$ cat src/rtl/v6502_pkg.sv
// v6502 front-end shared definitions: bus widths and the fetch
// sequencer state encoding used by fetch_sequencer.
package v6502_pkg;

    localparam int ADDR_W   = 16;
    localparam int DATA_W   = 8;
    localparam int IB_LEN_W = 2;

    // Number of bytes the prime decoder can look at in one cycle.
    localparam int IB_WINDOW = 3;

    typedef enum logic [1:0] {
        FS_IDLE    = 2'd0,
        FS_PF_WAIT = 2'd1,
        FS_DT_WAIT = 2'd2,
        FS_PF_DROP = 2'd3
    } fs_state_t;

    // Bytes presented to the decoder: min(count, 3).
    function automatic logic [IB_LEN_W-1:0] ib_window(
        input logic [31:0] count
    );
        if (count >= 32'(IB_WINDOW)) begin
            return IB_LEN_W'(IB_WINDOW);
        end
        return count[IB_LEN_W-1:0];
    endfunction

endpackage

$ cat src/rtl/pf_queue_store.sv
// Prefetch queue byte storage: DEPTH x DATA_W, one write port and three
// combinational read taps at rd_ptr, rd_ptr+1, rd_ptr+2 (mod DEPTH).
// Ports: clk, rst_n, wr_en, wr_ptr, wr_data, rd_ptr, rd_byte0..2.
module pf_queue_store
    import v6502_pkg::*;
#(
    parameter int DEPTH = 16,
    parameter int PTR_W = 4
) (
    input  logic              clk,
    input  logic              rst_n,
    input  logic              wr_en,
    input  logic [PTR_W-1:0]  wr_ptr,
    input  logic [DATA_W-1:0] wr_data,
    input  logic [PTR_W-1:0]  rd_ptr,
    output logic [DATA_W-1:0] rd_byte0,
    output logic [DATA_W-1:0] rd_byte1,
    output logic [DATA_W-1:0] rd_byte2
);

    logic [DATA_W-1:0] mem_q [DEPTH];

    logic [PTR_W-1:0] tap1;
    logic [PTR_W-1:0] tap2;

    always_ff @(posedge clk or negedge rst_n) begin
        if (!rst_n) begin
            for (int i = 0; i < DEPTH; i++) begin
                mem_q[i] <= '0;
            end
        end else if (wr_en) begin
            mem_q[wr_ptr] <= wr_data;
        end
    end

    // Taps wrap naturally because the pointer is exactly log2(DEPTH) bits.
    always_comb begin
        tap1 = rd_ptr + PTR_W'(1);
        tap2 = rd_ptr + PTR_W'(2);
    end

    assign rd_byte0 = mem_q[rd_ptr];
    assign rd_byte1 = mem_q[tap1];
    assign rd_byte2 = mem_q[tap2];

endmodule

$ cat src/rtl/fetch_sequencer.sv
// v6502 front-end: shares one memory port between prefetch and data
// accesses (data first), keeps a circular byte queue for the decoder.
// Ports: mem_* memory port, dat_* execute access, ib_* decoder window,
// redirect/redirect_pc branch flush.
module fetch_sequencer
    import v6502_pkg::*;
#(
    parameter logic [ADDR_W-1:0] RESET_PC = 16'h0000,
    parameter int                QDEPTH   = 16
) (
    input  logic                clk,
    input  logic                rst_n,
    output logic                mem_req,
    output logic                mem_we,
    output logic [ADDR_W-1:0]   mem_addr,
    output logic [DATA_W-1:0]   mem_wdata,
    input  logic                mem_ack,
    input  logic [DATA_W-1:0]   mem_rdata,
    input  logic                dat_req,
    input  logic                dat_we,
    input  logic [ADDR_W-1:0]   dat_addr,
    input  logic [DATA_W-1:0]   dat_wdata,
    output logic                dat_done,
    output logic [DATA_W-1:0]   dat_rdata,
    output logic [IB_LEN_W-1:0] ib_avail,
    output logic [DATA_W-1:0]   ib_byte0,
    output logic [DATA_W-1:0]   ib_byte1,
    output logic [DATA_W-1:0]   ib_byte2,
    output logic [ADDR_W-1:0]   ib_pc,
    input  logic                ib_consume,
    input  logic [IB_LEN_W-1:0] ib_len,
    input  logic                redirect,
    input  logic [ADDR_W-1:0]   redirect_pc
);

    localparam int PTR_W = $clog2(QDEPTH);
    localparam int CNT_W = PTR_W + 1;

    fs_state_t         state_q,     state_d;
    logic              mem_req_q,   mem_req_d;
    logic              mem_we_q,    mem_we_d;
    logic [ADDR_W-1:0] mem_addr_q,  mem_addr_d;
    logic [DATA_W-1:0] mem_wdata_q, mem_wdata_d;
    logic              dat_done_q,  dat_done_d;
    logic [DATA_W-1:0] dat_rdata_q, dat_rdata_d;
    logic [CNT_W-1:0]  count_q,     count_d;
    logic [PTR_W-1:0]  rd_ptr_q,    rd_ptr_d;
    logic [PTR_W-1:0]  wr_ptr_q,    wr_ptr_d;
    logic [ADDR_W-1:0] fetch_pc_q,  fetch_pc_d;
    logic [ADDR_W-1:0] ib_pc_q,     ib_pc_d;

    logic             push;
    logic             pop_ok;
    logic             has_room;
    logic [CNT_W-1:0] pop_cnt;

    // ------------------------------------------------------------------
    // Memory port arbitration FSM
    // ------------------------------------------------------------------
    always_comb begin
        state_d     = state_q;
        mem_req_d   = mem_req_q;
        mem_we_d    = mem_we_q;
        mem_addr_d  = mem_addr_q;
        mem_wdata_d = mem_wdata_q;
        dat_done_d  = 1'b0;
        dat_rdata_d = dat_rdata_q;
        push        = 1'b0;
        has_room    = count_q < CNT_W'(QDEPTH);

        unique case (state_q)
            FS_IDLE: begin
                // While dat_done is high the requester still holds
                // dat_req for the finished access; do not restart it.
                if (!dat_done_q) begin
                    if (dat_req) begin
                        state_d     = FS_DT_WAIT;
                        mem_req_d   = 1'b1;
                        mem_we_d    = dat_we;
                        mem_addr_d  = dat_addr;
                        mem_wdata_d = dat_wdata;
                    end else if (has_room && !redirect) begin
                        state_d    = FS_PF_WAIT;
                        mem_req_d  = 1'b1;
                        mem_we_d   = 1'b0;
                        mem_addr_d = fetch_pc_q;
                    end
                end
            end
            FS_PF_WAIT: begin
                if (mem_ack) begin
                    state_d   = FS_IDLE;
                    mem_req_d = 1'b0;
                    push      = !redirect;
                end else if (redirect) begin
                    // Bus cycle cannot be cancelled; let it finish
                    // and discard the byte.
                    state_d = FS_PF_DROP;
                end
            end
            FS_PF_DROP: begin
                if (mem_ack) begin
                    state_d   = FS_IDLE;
                    mem_req_d = 1'b0;
                end
            end
            FS_DT_WAIT: begin
                if (mem_ack) begin
                    state_d     = FS_IDLE;
                    mem_req_d   = 1'b0;
                    dat_done_d  = 1'b1;
                    dat_rdata_d = mem_rdata;
                end
            end
            default: begin
                state_d   = FS_IDLE;
                mem_req_d = 1'b0;
            end
        endcase
    end

    // ------------------------------------------------------------------
    // Queue pointers, occupancy and program counters
    // ------------------------------------------------------------------
    always_comb begin
        rd_ptr_d   = rd_ptr_q;
        wr_ptr_d   = wr_ptr_q;
        count_d    = count_q;
        fetch_pc_d = fetch_pc_q;
        ib_pc_d    = ib_pc_q;

        // Legality uses the occupancy before this cycle's push.
        pop_ok  = ib_consume
               && (ib_len != '0)
               && (CNT_W'(ib_len) <= count_q);
        pop_cnt = pop_ok ? CNT_W'(ib_len) : '0;

        if (redirect) begin
            count_d    = '0;
            rd_ptr_d   = wr_ptr_q;
            fetch_pc_d = redirect_pc;
            ib_pc_d    = redirect_pc;
        end else begin
            if (push) begin
                wr_ptr_d   = wr_ptr_q + PTR_W'(1);
                fetch_pc_d = fetch_pc_q + ADDR_W'(1);
            end
            if (pop_ok) begin
                rd_ptr_d = rd_ptr_q + PTR_W'(ib_len);
                ib_pc_d  = ib_pc_q + ADDR_W'(ib_len);
            end
            count_d = count_q + CNT_W'(push) - pop_cnt;
        end
    end

    always_ff @(posedge clk or negedge rst_n) begin
        if (!rst_n) begin
            state_q     <= FS_IDLE;
            mem_req_q   <= 1'b0;
            mem_we_q    <= 1'b0;
            mem_addr_q  <= '0;
            mem_wdata_q <= '0;
            dat_done_q  <= 1'b0;
            dat_rdata_q <= '0;
            count_q     <= '0;
            rd_ptr_q    <= '0;
            wr_ptr_q    <= '0;
            fetch_pc_q  <= RESET_PC;
            ib_pc_q     <= RESET_PC;
        end else begin
            state_q     <= state_d;
            mem_req_q   <= mem_req_d;
            mem_we_q    <= mem_we_d;
            mem_addr_q  <= mem_addr_d;
            mem_wdata_q <= mem_wdata_d;
            dat_done_q  <= dat_done_d;
            dat_rdata_q <= dat_rdata_d;
            count_q     <= count_d;
            rd_ptr_q    <= rd_ptr_d;
            wr_ptr_q    <= wr_ptr_d;
            fetch_pc_q  <= fetch_pc_d;
            ib_pc_q     <= ib_pc_d;
        end
    end

    pf_queue_store #(
        .DEPTH (QDEPTH),
        .PTR_W (PTR_W)
    ) u_store (
        .clk      (clk),
        .rst_n    (rst_n),
        .wr_en    (push),
        .wr_ptr   (wr_ptr_q),
        .wr_data  (mem_rdata),
        .rd_ptr   (rd_ptr_q),
        .rd_byte0 (ib_byte0),
        .rd_byte1 (ib_byte1),
        .rd_byte2 (ib_byte2)
    );

    assign mem_req   = mem_req_q;
    assign mem_we    = mem_we_q;
    assign mem_addr  = mem_addr_q;
    assign mem_wdata = mem_wdata_q;
    assign dat_done  = dat_done_q;
    assign dat_rdata = dat_rdata_q;
    assign ib_pc     = ib_pc_q;
    assign ib_avail  = ib_window(32'(count_q));

endmodule

$ cat config.mk
export PLATFORM = asap7
export DESIGN_NAME = fetch_sequencer
export DESIGN_NICKNAME = d
export VERILOG_FILES = /design/src/rtl/v6502_pkg.sv /design/src/rtl/pf_queue_store.sv /design/src/rtl/fetch_sequencer.sv
export SDC_FILE = /design/constraint.sdc
export NUM_CORES = 1
export LEC_CHECK = 0
export BUFFER_PORTS_ARGS = -buffer_cell BUFx2_ASAP7_75t_R
export CORE_UTILIZATION = 35
export CORNER = TC
export DETAILED_ROUTE_END_ITERATION = 7
export PLACE_DENSITY = 0.62
export SLEW_MARGIN = 40
export SYNTH_ARGS = -nofsm -noshare
export SYNTH_HDL_FRONTEND = slang
export SYNTH_SLANG_ARGS = --single-unit
$ cat constraint.sdc
# times in ps, capacitances in fF
create_clock -name clk -period 380 [get_ports clk]
set_input_delay 57 -clock clk [delete_from_list [all_inputs] [get_ports clk]]
set_output_delay 57 -clock clk [all_outputs]
set_load 5 [all_outputs]
# Yosys cells after proc, flatten, opt, wreduce, memory -nomap -nowiden
# Index checks and enable logic that the tools add are counted.
[classes]
n_mux = 43
n_bitwise = 6
n_eq_ne = 8
n_reduce_logical = 18
n_addsub = 8
order_cmp = 8
[op_table]
columns = ["cell", "count"]
rows = [
  ["bitwise mux 128 bit", 1],
  ["binary-select mux 8 bit (select 4 bit)", 3],
  ["two-way mux 16 bit", 6],
  ["two-way mux 8 bit", 7],
  ["demux 8 bit (select 4 bit)", 1],
  [">= comparator 5 bit (second input constant)", 4],
  ["inverter 4 -> 5 bit", 4],
  ["two-way mux 2 bit", 9],
  ["adder 16 x 1 -> 16 bit (second input constant)", 1],
  ["adder 16 x 2 -> 16 bit", 1],
  ["two-way mux 1 bit", 11],
  ["AND reduction 3 bit", 3],
  ["adder 4 x 1 -> 4 bit (second input constant)", 2],
  ["two-way mux 4 bit", 2],
  ["nonzero test 2 bit", 4],
  ["inequality test 3 bit (second input constant)", 2],
  ["case mux 2 bit (3 select lines)", 1],
  ["adder 5 x 1 -> 5 bit", 1],
  [">= comparator 5 x 2 -> 1 bit (second input constant)", 1],
  ["<= comparator 2 x 5 -> 1 bit", 1],
  ["less-than comparator 5 x 1 -> 1 bit (second input constant)", 1],
  ["less-than comparator 5 bit (second input constant)", 1],
  ["two-way mux 5 bit", 1],
  ["subtractor 5 x 2 -> 5 bit", 1],
  ["15 further kinds", 22],
]
[word_totals]
inputBits = 57
word_cells = 119
regBits = 210
out_inout_bits = 77

# Logic depth before layout (Yosys ltp)
# Gate-level depths: netlist of the first run.
[depth]
ltp_word = 6
depth_mapped = 12
mapped_depth_nobuf = 11

# Modules after synthesis
# A second synthesis of the first run with hierarchy kept.
[hier_totals]
cells_unflattened = 1470
hier_area_um2 = 196.859
[modules_own_cells]
columns = ["module", "instances", "cells_per_inst", "area_per_inst_um2", "seq_area_each_um2"]
rows = [
  ["pf_queue_store", 1, 1022, 131.133, 48.522],
  ["fetch_sequencer", 1, 448, 65.727, 31.085],
]

# Least setup slack after synthesis of the first run
# OpenSTA, ideal clock, no wires.
[synth_timing]
path_type = "reg-to-reg"
startpoint = "reg count_q[2]"
endpoint = "reg count_q[3]"
setup_slack_ps = -57.1
setup_time_ps = 18.8
required_time_ps = 361.2
period_less_slack_ps = 437.1
path_buffers = 1
stages_incl_launch_ff = 12
t_arrival_ps = 418.4
cell_sequence = "DFFASRHQNx1 -> AND3x1 -> AO31x2 -> OR2x2 -> BUFx2 -> XNOR2x2 -> OR2x2 -> FAx1 -> FAx1 -> XNOR2x2 -> XNOR2x2 -> AND2x2"
[synth_via]
elab_chain_len = 5
word_cells_on_any_way = 6
cone_classes = "add/sub (2); order compare (1); mux (2); reduce/logical (1)"
[synth_rtl]
columns = ["item", "line", "text"]
rows = [
  ["from (decl)", "fetch_sequencer.sv:46", "logic [CNT_W-1:0] count_q, count_d;"],
  ["from (signal assigned)", "fetch_sequencer.sv:178", "count_q <= count_d;"],
  ["<= comparator 2 x 5 -> 1 bit", "fetch_sequencer.sv:135", "&& (CNT_W'(ib_len) <= count_q);"],
  ["logical AND 1 bit", "fetch_sequencer.sv:135", ""],
  ["two-way mux 2 bit", "fetch_sequencer.sv:136", "pop_cnt = pop_ok ? CNT_W'(ib_len) : '0;"],
  ["subtractor 5 x 2 -> 5 bit *", "fetch_sequencer.sv:152", "count_d = count_q + CNT_W'(push) - pop_cnt;"],
  ["two-way mux 5 bit *", "fetch_sequencer.sv:138", "if (redirect) begin"],
  ["named net count_d[3]", "fetch_sequencer.sv:46", ""],
]
# The timed path passes the listed nets; every way through them passes the cells marked *.
# A chain may end at the register's enable or synchronous reset.

# Worst setup path after layout of the first run
[layout_timing]
startpoint = "reg rd_ptr_q[1]"
endpoint = "out ib_byte1[5]"
[layout_via]
elab_chain_len = 5
[layout_rtl]
columns = ["item", "line", "text"]
rows = [
  ["from (decl)", "fetch_sequencer.sv:47", "logic [PTR_W-1:0] rd_ptr_q, rd_ptr_d;"],
  ["from (signal assigned)", "fetch_sequencer.sv:179", "rd_ptr_q <= rd_ptr_d;"],
  ["adder 4 x 1 -> 4 bit", "pf_queue_store.sv:38", "tap1 = rd_ptr + PTR_W'(1);"],
  ["inverter 4 -> 5 bit (implied by the code)", "pf_queue_store.sv:43", "assign rd_byte1 = mem_q[tap1];"],
  ["binary-select mux 8 bit (select 4 bit)", "pf_queue_store.sv:43", ""],
  ["two-way mux 8 bit (implied by the code) (2 in series)", "pf_queue_store.sv:43", ""],
  ["to (decl)", "fetch_sequencer.sv:27", "output logic [DATA_W-1:0] ib_byte1,"],
]
# No other way between the ends. The select of a mux whose other input is x is not followed.

==> results of run 1 <==
## worst max-delay path, stage by stage (launching register included)
cell         delay [ps]
DFFASRHQNx1          66
BUFx6f               28
OR3x1                34
XNOR2x2              42
BUFx6f               26
OR3x1                30
AND3x1               19
AO21x1               25
BUFx3                26
## power by group through the flow
stage / clock network [mW] / logic [mW] / registers [mW]
2_1_floorplan: 0 / 1.63 / 0.927
3_3_place_gp: 0 / 1.99 / 0.953
3_5_place_dp: 0 / 2.00 / 0.954
4_1_cts: 0.539 / 2.30 / 0.936
5_1_grt: 0.559 / 2.43 / 0.946
6_report: 0.532 / 2.35 / 0.937
## registers in the layout, indices dropped and copies added, names as in the netlist, 4 cells and up
register	count
ib_pc	16
mem_wdata	8
u_store.mem_q	128
rd_ptr_q	4
dat_rdata	8
count_q	5
wr_ptr_q	4
mem_addr	16
fetch_pc_q	16
## cells by family (layout without fill, tap and decap cells)
logic type / Yosys count / count (layout) / share of synthesized area
xor+xnor: 38 / 38 / 0.0314
buf+inv: 258 / 421 / 0.0791
compound gates: 504 / 504 / 0.273
flops: 210 / 210 / 0.405
other cells: 1 / 210 / 0.000223
simple gates: 455 / 455 / 0.207
fa+ha+maj: 4 / 4 / 0.00415
## per-stage QoR
| step | setup slack, ps | TNS [ps] | cell area (sq um) | total power, mW |
|---|---|---|---|---|
| 6_report | -61.2 | -1091 | 235 | 3.82 |
| 5_1_grt | -73.5 | -1353 | 235 | 3.94 |
| 4_1_cts | -64.5 | -1147 | 234 | 3.78 |
| 3_5_place_dp | 0.0683 | 0 | 219 | 2.96 |
| 3_3_place_gp | 3.80 | 0 | 218 | 2.94 |
| 2_1_floorplan | -39.6 | -85.0 | 206 | 2.55 |
## layout make-up
cell class,instances,area [sq um]
clock inverters,4,0.656
clock buffers,21,5.02
well taps,174,5.07
inverters,139,6.23
repair buffers,257,26.6
fillers,2722,321
flip-flops and latches,210,79.6
multi-input cells,1001,103
tie cells,210,9.19
## worst paths after layout
path,startpoint,endpoint,slack [ps],cells after the start
max in group asynchronous,rst_n,rd_ptr_q[2],226,5
worst min-delay path,rst_n,u_store.mem_q[7],4,3
worst max register to register,count_q[3],count_q[3],8,10
min in group clk,dat_wdata[6],mem_wdata[6],10,3
worst min register to register,mem_addr[14],mem_addr[14],58,1
worst max-delay path,rd_ptr_q[1],ib_byte1[5],-61,8
## timing repair
item | CTS | global route
setup buffers | 25 | 4
setup endpoints to repair | 25 | 25
pin swaps | 26 | 25
hold buffers | 19 | 0
hold endpoints to repair | 119 | 0
resized for setup | 112 | 21
gates cloned | 10 | 2
## metal layers
metal | global-route usage | share of wire | wire length [um]
M2 | 0.229 | 0.39 | 2070
M3 | 0.196 | 0.50 | 2650
M5 | 0.0159 | 0.025 | 133
M6 | 0 | 0 | 0
M4 | 0.0185 | 0.092 | 495
M7 | 0 | 0 | 0
## cells in the final DEF (no fill, tap or decap), drive strengths merged
master,n
AND2,43
AND3,21
AND4,1
AND5,1
AO21,140
AO211,1
AO22,7
AO221,18
AO222,2
AO31,1
AO32,4
AOI21,28
AOI211,2
AOI22,3
BUF,278
CKINVDC,1
DFFASRHQN,210
FA,4
INV,142
NAND2,240
NAND3,1
NOR2,57
OA21,159
OA211,103
OA22,2
OAI21,34
OR2,18
OR3,44
OR4,18
OR5,11
TIEHI,210
XNOR2,31
XOR2,7
==> flow_results.org, run 1 <==
** Routing
- Antenna viol nets, final :: 0
- The first TritonRoute pass finished after 4 iterations.
- The routed design has around 5400 um of wire.
- Summing over every cut layer, the via total after detailed routing is around 16000.
- Detail-routed via count per cell :: around 7.7
- Average detailed-routed wire length per instance :: 2.66 um
- Iteration-0 DRC count of the detailed router :: 378
- Total DRC errors in the routed layout :: 0

** Timing
- Slew Limit Headroom :: 0.524
- Final Setup Violations :: 24
- Post-route minimum period :: 441 ps
- Count of pins over their slew limit :: 0
- The clock arrives with 6.75 ps of skew.
- Setup slack on the critical path of the routed design comes to -61.2 ps.
- Post-route fraction of the period consumed by the critical path :: 1.16
- Unrepaired setup endpoints after global routing :: yes
- The final number of hold-violating endpoints is 0.
- Based on the critical path, the design can be clocked at up to 2.27 GHz.
- Across all hold checks on the routed design, the worst slack comes to 3.60 ps.
- At the pin with the least slew margin, the transition time is 152 ps.

** Place
- At the end of routability-driven placement, the weighted congestion stood at roughly 0.59.
- Summed over all nets, the half-perimeter wirelength after detailed placement is ~3600 um.
- Input and output buffers added on the ports amount to between 100 and 150.
- Placed insts :: approximately 1900

** Logic synthesis
- The cell area that synthesis handed to floorplanning was 197 sq um.
- By count the netlist is led by 240 x NAND2x1, 210 x DFFASRHQNx1, 159 x OA21x2, 139 x AO21x1, 137 x INVx1.
- Predominant post-synthesis flop cell :: DFFASRHQNx1
- NAND2x1 is the most common cell in the netlist.
- Of the post-synthesis cell area, the dominant cell type holds 0.405.
- Async set or reset register ratio after synthesis :: 1.00
- For this run, the number of Yosys warnings is 1.
- DFFASRHQNx1 takes more of the synthesized area than any other cell.
- Number of distinct library cells after synthesis :: 40
- Of the synthesized area, sequential elements account for 0.405.
- FF+latch count, synth :: 210
- Mean cell area of the mapped netlist :: 0.134 sq um
- Main area contributors after synthesis :: DFFASRHQNx1 40%, NAND2x1 11%, OA21x2 8.3%
- Synthesis handed over a netlist of 1470 instances.

** Floorplan
- The floorplan has 87 rows.
- Die ar. :: 660 sq um
- Die Y :: around 26 um
- Placeable core region :: between 500 and 600 sq um
- Die extent in x :: 25.7 um
- 134 I/O pins were placed.
- Starting density of the core :: 0.354

** Pwr
- Of the total power, the share spent switching nets is 0.417.
- Cell area power density :: 16300 nW/um^2
- Leakage power total :: 191 nW
- Of the total power, registers draw 0.245.
- Logic gate share of total power :: 0.616
- Internal power :: 2.23 mW
- Of the total power, the clock network draws 0.139.
- Summed over all nets, the switching power comes to 1.59 mW.
- VDD sags by at most 5.12 mV.

** GRT
- Maximum number of pins on one net before global-route repair :: between 50 and 60
- The first global-routing pass estimated 7970 um of wire.
- Via count of the first global-routing pass :: about 14000
- Remaining Overflow, GRT :: 0
- Overall Global Routing Usage :: 0.0947

** Setup path
- Data on the critical path arrives at its endpoint at 384 ps.
- The critical path in this run is classified as reg -> out.
- STA classifies the critical path startpoint as a flip-flop.
- Along the worst path, the maximum fanout reaches 6.
- Data required time at the worst endpoint :: 323 ps
- The worst setup path is captured at a primary output.

** CTS
- The tree built by TritonCTS fans out to 210 sinks.
- In this run the number of H-tree levels came out at 1.
- Clock-pin transition on the worst setup and hold timing paths :: 19 ps
- Root buffer cell :: BUFx8
- Latest clock arrival within the worst-skew pair :: 84 ps
- CTS buffer count :: 15
- TritonCTS built the clock tree.
- The clock passes through at most 3 buffers.

** Min path
- Hold Path Class :: in -> async

** Outcome
- The flow ran to the end, but the final reports show violations.
- The final reports fail on setup timing.

** Cells and area
- The finished layout holds 2016 standard cells, fillers aside.
- Measured on the finished design, the core utilization comes to 0.423.
- Total number of nets in the final design :: 1895
- Layout cell share with drive strength beyond 1 :: 0.361
- The repair_antennas step left the layout with diodes totalling 0.
- Synthesis-to-layout area growth :: 19.5%

** Flow run
- Max-capacitance violation count :: 0
No activity file was read; power rests on OpenSTA's default activity.
==> inputs of run 2 (changes only) <==
- CAP_MARGIN: not set -> 20
- CELL_PAD_IN_SITES_DETAIL_PLACEMENT: not set -> 0
- CELL_PAD_IN_SITES_GLOBAL_PLACEMENT: not set -> 1
- PLACE_DENSITY: 0.62 -> 0.73
==> flow_results.org, run 2 (same netlist as run 1, synthesis figures left out) <==
** Cells and area
- Summing all non-filler instances in the final layout gives an area of 230 sq um.
- Antenna Diode Count :: 0
- Total number of nets in the final design :: 1881
- Once layout is complete, the cells apart from fillers number between 2000 and 2500.
- Once layout is complete, the utilization of the core stands at 0.415.
- Max reg flops :: between 100 and 150
- The top cell types in the final layout, fill and taps aside, are 238 x NAND2x1, 210 x DFFASRHQNx1, 210 x TIEHIx1.
- Most common library cell in the layout ignoring fill and taps :: NAND2x1
- Layout cell share with drive strength beyond 1 :: 0.353
- Synthesis-to-layout area growth :: 17.3%
- u_store.mem_q holds more flip-flops than any other register.

** Place
- Port buffering added 133 buffers.
- Placed insts :: 1933
- Half-perimeter wire length after placement :: 3660 um
- Cell area after placement :: 218 sq um
- Worst slack after detailed placement :: 6.06 ps
- Routability cong. :: 0.575

** Pwr
- Total power for the finished layout comes to 3.69 mW.
- For this design the ratio of total power to cell area is 16000 nW/um^2.
- Leakage power total :: 183 nW
- Worst supply voltage drop on vdd :: 5.07 mV

** Setup path
- Highest fanout seen on the critical path :: 23
- At the worst endpoint, the required time is around 320 ps.
- Critical path class :: reg -> out
- Crit path DAT :: about 380 ps
- Kind of end point of the critical path :: primary output
- R2R setup slack :: just under 10 ps
- Kind of start point of the critical path :: flip-flop

** CTS
- H-tree level count :: 1
- Latest clock arrival within the worst-skew pair :: ~85 ps
- The number of clock buffers added by TritonCTS is 15.
- CTS placed an instance of BUFx8 at the clock tree root.
- Clock-pin slew was measured on the worst setup and hold paths at 17 ps.
- Clock tree synthesis found a total of 210 sinks.
- The clock passes through at most 3 buffers.
- TritonCTS clock tree :: built

** GRT
- Remaining Overflow, GRT :: 0
- The via count of the first global-routing pass came to 13300.
- The first global-routing pass estimated between 7000 and 8000 um of wire.
- Maximum number of pins on one net before global-route repair :: 59
- Overall Global Routing Usage :: 0.0931

** Timing
- Final Setup Violations :: 24
- Post-route fraction of the period consumed by the critical path :: 1.16
- Count of pins over their slew limit :: 0
- On the final layout, the worst clock skew is 7.02 ps.
- Across all setup checks in the final design, the least slack found is -60.9 ps.
- Maximum clock frequency :: 2.27 GHz
- Unrepaired setup endpoints after global routing :: yes
- At the pin with the least slew margin, the transition time is 156 ps.
- The final number of hold-violating endpoints came to 0.
- Post-route minimum period :: 441 ps
- In this run the tightest slew margin relative to its limit is 0.514.

** Outcome
- The final reports fail on setup timing.
- The run finished, with violations left.

** Routing
- Total DRC errors in the routed layout :: 0
- Number of vias after detailed routing :: 15400
- Detail-routed via count per cell :: 7.66
- Iteration-0 DRC count of the detailed router :: 513
- The first TritonRoute pass finished after 5 iterations.
- Average detailed-routed wire length per instance :: about 2.7 um
- Final wirelength :: 5330 um
- Once detail routing completed, the nets flagged for antenna violations numbered 0.

** Floorplan
- Starting density of the core :: 0.354
- Placeable core region :: 556 sq um
- roughly 130 I/O pins were placed.
- After floorplanning, the core was divided into 87 placement rows.
- The die covers 660 sq um.
- Measured along the y axis, the die boundary spans 25.7 um.
- From left edge to right edge, the die measures about 26 um.

** Flow run
- Max-capacitance violation count :: 0

** Min path
- The tightest min-delay check is of the in -> reg type.
[run 2: cell types whose count changed in the layout (fill, tap and decap cells not counted), moves of 2 or more]
cell	previous run	this run
BUFx4f	4	9
NAND2x1	232	238
INVx3	2	4
BUFx2	132	139
BUFx12f	13	8
NAND2x2	8	2
BUFx6f	33	15
BUFx16f	15	13
[run 2: metal layers]
metal,GRT usage,routed length [um],part of all wire
M7,0,5,0.00094
M6,0,0,0
M5,0.0173,148,0.028
M4,0.0216,517,0.097
M3,0.189,2590,0.49
M2,0.226,2060,0.39
[run 2: stage by stage]
| step | hold slack [ps] | setup TNS (ps) |
|---|---|---|
| global route | 2.85 | -1565 |
| global placement | 57.8 | 0 |
| detailed placement | 57.7 | 0 |
| floorplan | 35.8 | -85.0 |
| finish | 8.71 | -1294 |
| CTS | 4.48 | -1294 |
[run 2: layout make-up]
| cell class | instances | area, sq um |
|---|---|---|
| Clock inverter | 5 | 0.583 |
| Tie cell | 210 | 9.19 |
| Tap cell | 174 | 5.07 |
| Sequential cell | 210 | 79.6 |
| Inverter | 139 | 6.23 |
| Timing Repair Buffer | 243 | 22.6 |
| Multi-Input combinational cell | 1001 | 102 |
| Clock buffer | 21 | 5.12 |
| Fill cell | 2737 | 325 |
[run 2: worst max-delay path, stage by stage (launching register included)]
cell and delay [ps]:
DFFASRHQNx1 65, BUFx6f 29, BUFx12f 23, OA21x2 35
AOI21x1 24, BUFx3 32, AND3x1 27, AO21x1 23
BUFx3 27
[run 2: worst paths after layout]
check / to / cells after the start / startpoint
setup / recovery: ib_byte1[4] / 8 / rd_ptr_q[1]
hold / removal: fetch_pc_q[11] / 3 / redirect_pc[11]
min in group asynchronous: u_store.mem_q[121] / 3 / rst_n
setup reg to reg: count_q[3] / 10 / count_q[4]
hold reg to reg: mem_addr[0] / 1 / mem_addr[0]
max in group asynchronous: u_store.mem_q[86] / 4 / rst_n
[run 2: where the power goes]
part	switching [mW]	internal, mW	total [mW]	leakage, nW
Combinational	1.17	1.04	2.21	134
Clock	0.259	0.287	0.546	8.54
Sequential	0.140	0.796	0.936	40.7
Total	1.57	2.13	3.69	183
[run 2: timing repair]
item                                    in CTS  in global routing
hold endpoints to repair                    57                  0
resized for setup                           40                 40
setup buffers                               12                  5
endpoints found under the setup margin      24                 25
gates cloned                                 2                  5
hold buffers                                20                  0
pin swaps                                    3                 10
==> inputs of run 3 (changes only) <==
- RECOVER_POWER: not set -> 100
==> flow_results.org, run 3 (same netlist as run 1, synthesis figures left out) <==
** Outcome
- Outcome :: complete, but fails checks
- Violated checks :: setup timing

** Setup path
- Critical path class :: reg -> out
- The worst setup path is launched from a flip-flop.
- STA puts the critical path data arrival time at 384 ps.
- Highest fanout seen on the critical path :: 29
- In this run the worst setup path begins at rd_ptr_q[0].
- STA puts the critical path data required time at between 300 and 400 ps.
- R2R Path Start :: count_q[4]
- Kind of end point of the critical path :: primary output
- The worst register-to-register path has a depth of 10.

** Min path
- The worst hold path passes through 3 cells.
- Hold Path Class :: in -> reg
- Start point of the worst min-delay path :: redirect_pc[11]

** GRT
- Wire length of the first global-routing pass :: 7830 um
- In the global route stage, overall resource usage came out at 0.0931.
- Via count of the first global-routing pass :: roughly 13000
- Remaining Overflow, GRT :: 0
- Maximum number of pins on one net before global-route repair :: 59

** Floorplan
- Die ar. :: 660 sq um
- I/O pins :: 134
- The core region is 556 sq um.
- The initial utilization of the core area, before any placement, comes to 0.354.
- Die Y :: 25.7 um
- # rows :: 87
- The die is ~26 um wide.

** Cells and area
- Final-layout fill cell count :: 2769
- Finished Core Util :: 0.413
- The net count of the finished layout is 1881.
- Of the cells placed in the final design, the portion with a size suffix greater than 1 is 0.351.
- The register with the most flip-flops in the layout has 128 of them.
- Synthesis-to-layout area growth :: 16.6%
- Antenna Diode Count :: 0
- Area used by multi-input combinational logic :: 102 sq um
- Register cell area after layout :: 79.6 sq um
- After routing the design area is ~230 sq um.
- u_store.mem_q holds more flip-flops than any other register.
- Most common library cell in the layout ignoring fill and taps :: NAND2x1
- Top library cells by usage in the layout, fill and taps aside :: 238 x NAND2x1, 210 x DFFASRHQNx1, 210 x TIEHIx1

** Routing
- Final wirelength :: 5320 um
- 1st-pass router iterations :: 4
- After detailed routing, the M3 layer carries 2600 um of wire.
- Detail-routed via count per cell :: 7.66
- For this run, design rule violations remaining after detail routing come to 0.
- Number of vias after detailed routing :: 15300
- Average detailed-routed wire length per instance :: 2.66 um
- Iteration-0 DRC count of the detailed router :: approximately 450
- Routed wl M4 :: 521 um
- Antenna viol nets, final :: 0
- Wire length on M2 :: 2050 um

** Pwr
- Power consumption :: 3.68 mW
- Leakage power total :: 181 nW
- Worst supply voltage drop on vdd :: 5.08 mV
- For this design the ratio of total power to cell area is 16100 nW/um^2.

** Place
- Routability cong. :: 0.575
- Half-perimeter wire length after placement :: 3660 um
- Summing all placed instances gives a cell area of about 220 sq um.
- Buffers placed on the I/O ports in this run total approximately 130.

** CTS
- The cell sitting at the root of the clock tree is a BUFx8.
- TritonCTS clock tree :: built
- H-tree level count :: 1
- The clock passes through at most 3 buffers.
- After clock tree synthesis, the clock-pin slew on the worst setup and hold paths is ~17 ps.
- Num Clock Sinks :: 210
- CTS buffer count :: 15
- Clock latency on the worst-skew pair, taken at its later pin, is 84 ps.

** Timing
- Clock Skews :: 6.53 ps
- Count of pins over their slew limit :: 0
- Dividing the final minimum period by the clock period gives 1.16.
- Transition time at the pin with the least slew margin :: about 280 ps
- The worst path in the final design needs a cycle of around 440 ps, including I/O delays and setup.
- Once routing completed, OpenROAD measured the worst setup slack at -61.4 ps.
- Static timing analysis puts the maximum clock frequency at around 2.3 GHz.
- The final number of hold-violating endpoints is 0.
- Slew Limit Headroom :: 0.112
- Setup violations remaining at the end of the flow were counted as 25.
- Setup repair after global routing could not meet its margin everywhere.

** Flow run
- Max-capacitance violation count :: 0
## run 3: through the flow
step | setup TNS (ps) | cells | hold WS (ps) | setup slack [ps]
after floorplan | -85.0 | 1679 | 35.8 | -39.6
after detailed placement | 0 | 1933 | 57.7 | 6.06
final | -1314 | 2003 | 8.43 | -61.4
after CTS | -1294 | 1993 | 4.48 | -62.2
after global routing | -1581 | 2003 | 2.85 | -73.2
after global placement | 0 | 1932 | 57.8 | 4.29
## run 3: final timing paths
kind / end / slack [ps]
setup / recovery: ib_byte2[5] / -61
hold / removal: fetch_pc_q[11] / 8
setup reg to reg: count_q[3] / -2
hold reg to reg: mem_addr[0] / 57
max in group asynchronous: u_store.mem_q[86] / 88
min in group asynchronous: u_store.mem_q[81] / 34
## run 3: repair_timing
action / in CTS / in global routing
resized for setup: 40 / 40
hold buffers: 20 / 0
pin swaps: 3 / 10
gates cloned: 2 / 5
setup buffers: 12 / 5
endpoints found under the hold margin: 57 / 0
endpoints found under the setup margin: 24 / 25
## run 3: area by class of cell
| type | count | share of cell area |
|---|---|---|
| Inverter | 139 | 0.0271 |
| Clock buffer | 21 | 0.0223 |
| Sequential cell | 210 | 0.347 |
| Timing Repair Buffer | 243 | 0.0948 |
| Clock inverter | 5 | 0.00254 |
| Tap cell | 174 | 0.0221 |
| Tie cell | 210 | 0.0401 |
| Multi-Input combinational cell | 1001 | 0.444 |
## run 3: metal layers
| metal | GRT usage | up-vias | share of wire |
|---|---|---|---|
| M7 | 0 | - | 0 |
| M2 | 0.226 | 8798 | 0.39 |
| M1 | - | 5443 | - |
| M3 | 0.189 | 966 | 0.49 |
| M5 | 0.0173 | 0 | 0.027 |
| M6 | 0 | 0 | 0 |
| M4 | 0.0216 | 126 | 0.098 |
## run 3: power breakdown
group          switching [mW]  internal [mW]  total (mW)
clock network           0.259          0.287       0.546
logic                    1.17           1.03        2.20
registers               0.139          0.796       0.935
total                    1.57           2.12        3.68
## run 3: critical path, stage by stage, from the launching register on
cell and delay, ps:
DFFASRHQNx1 63, BUFx6f 28, BUFx10 34, NAND2x1 13, OA211x2 38, AO21x1 23
AO222x2 44, OA21x2 20, BUFx2 27
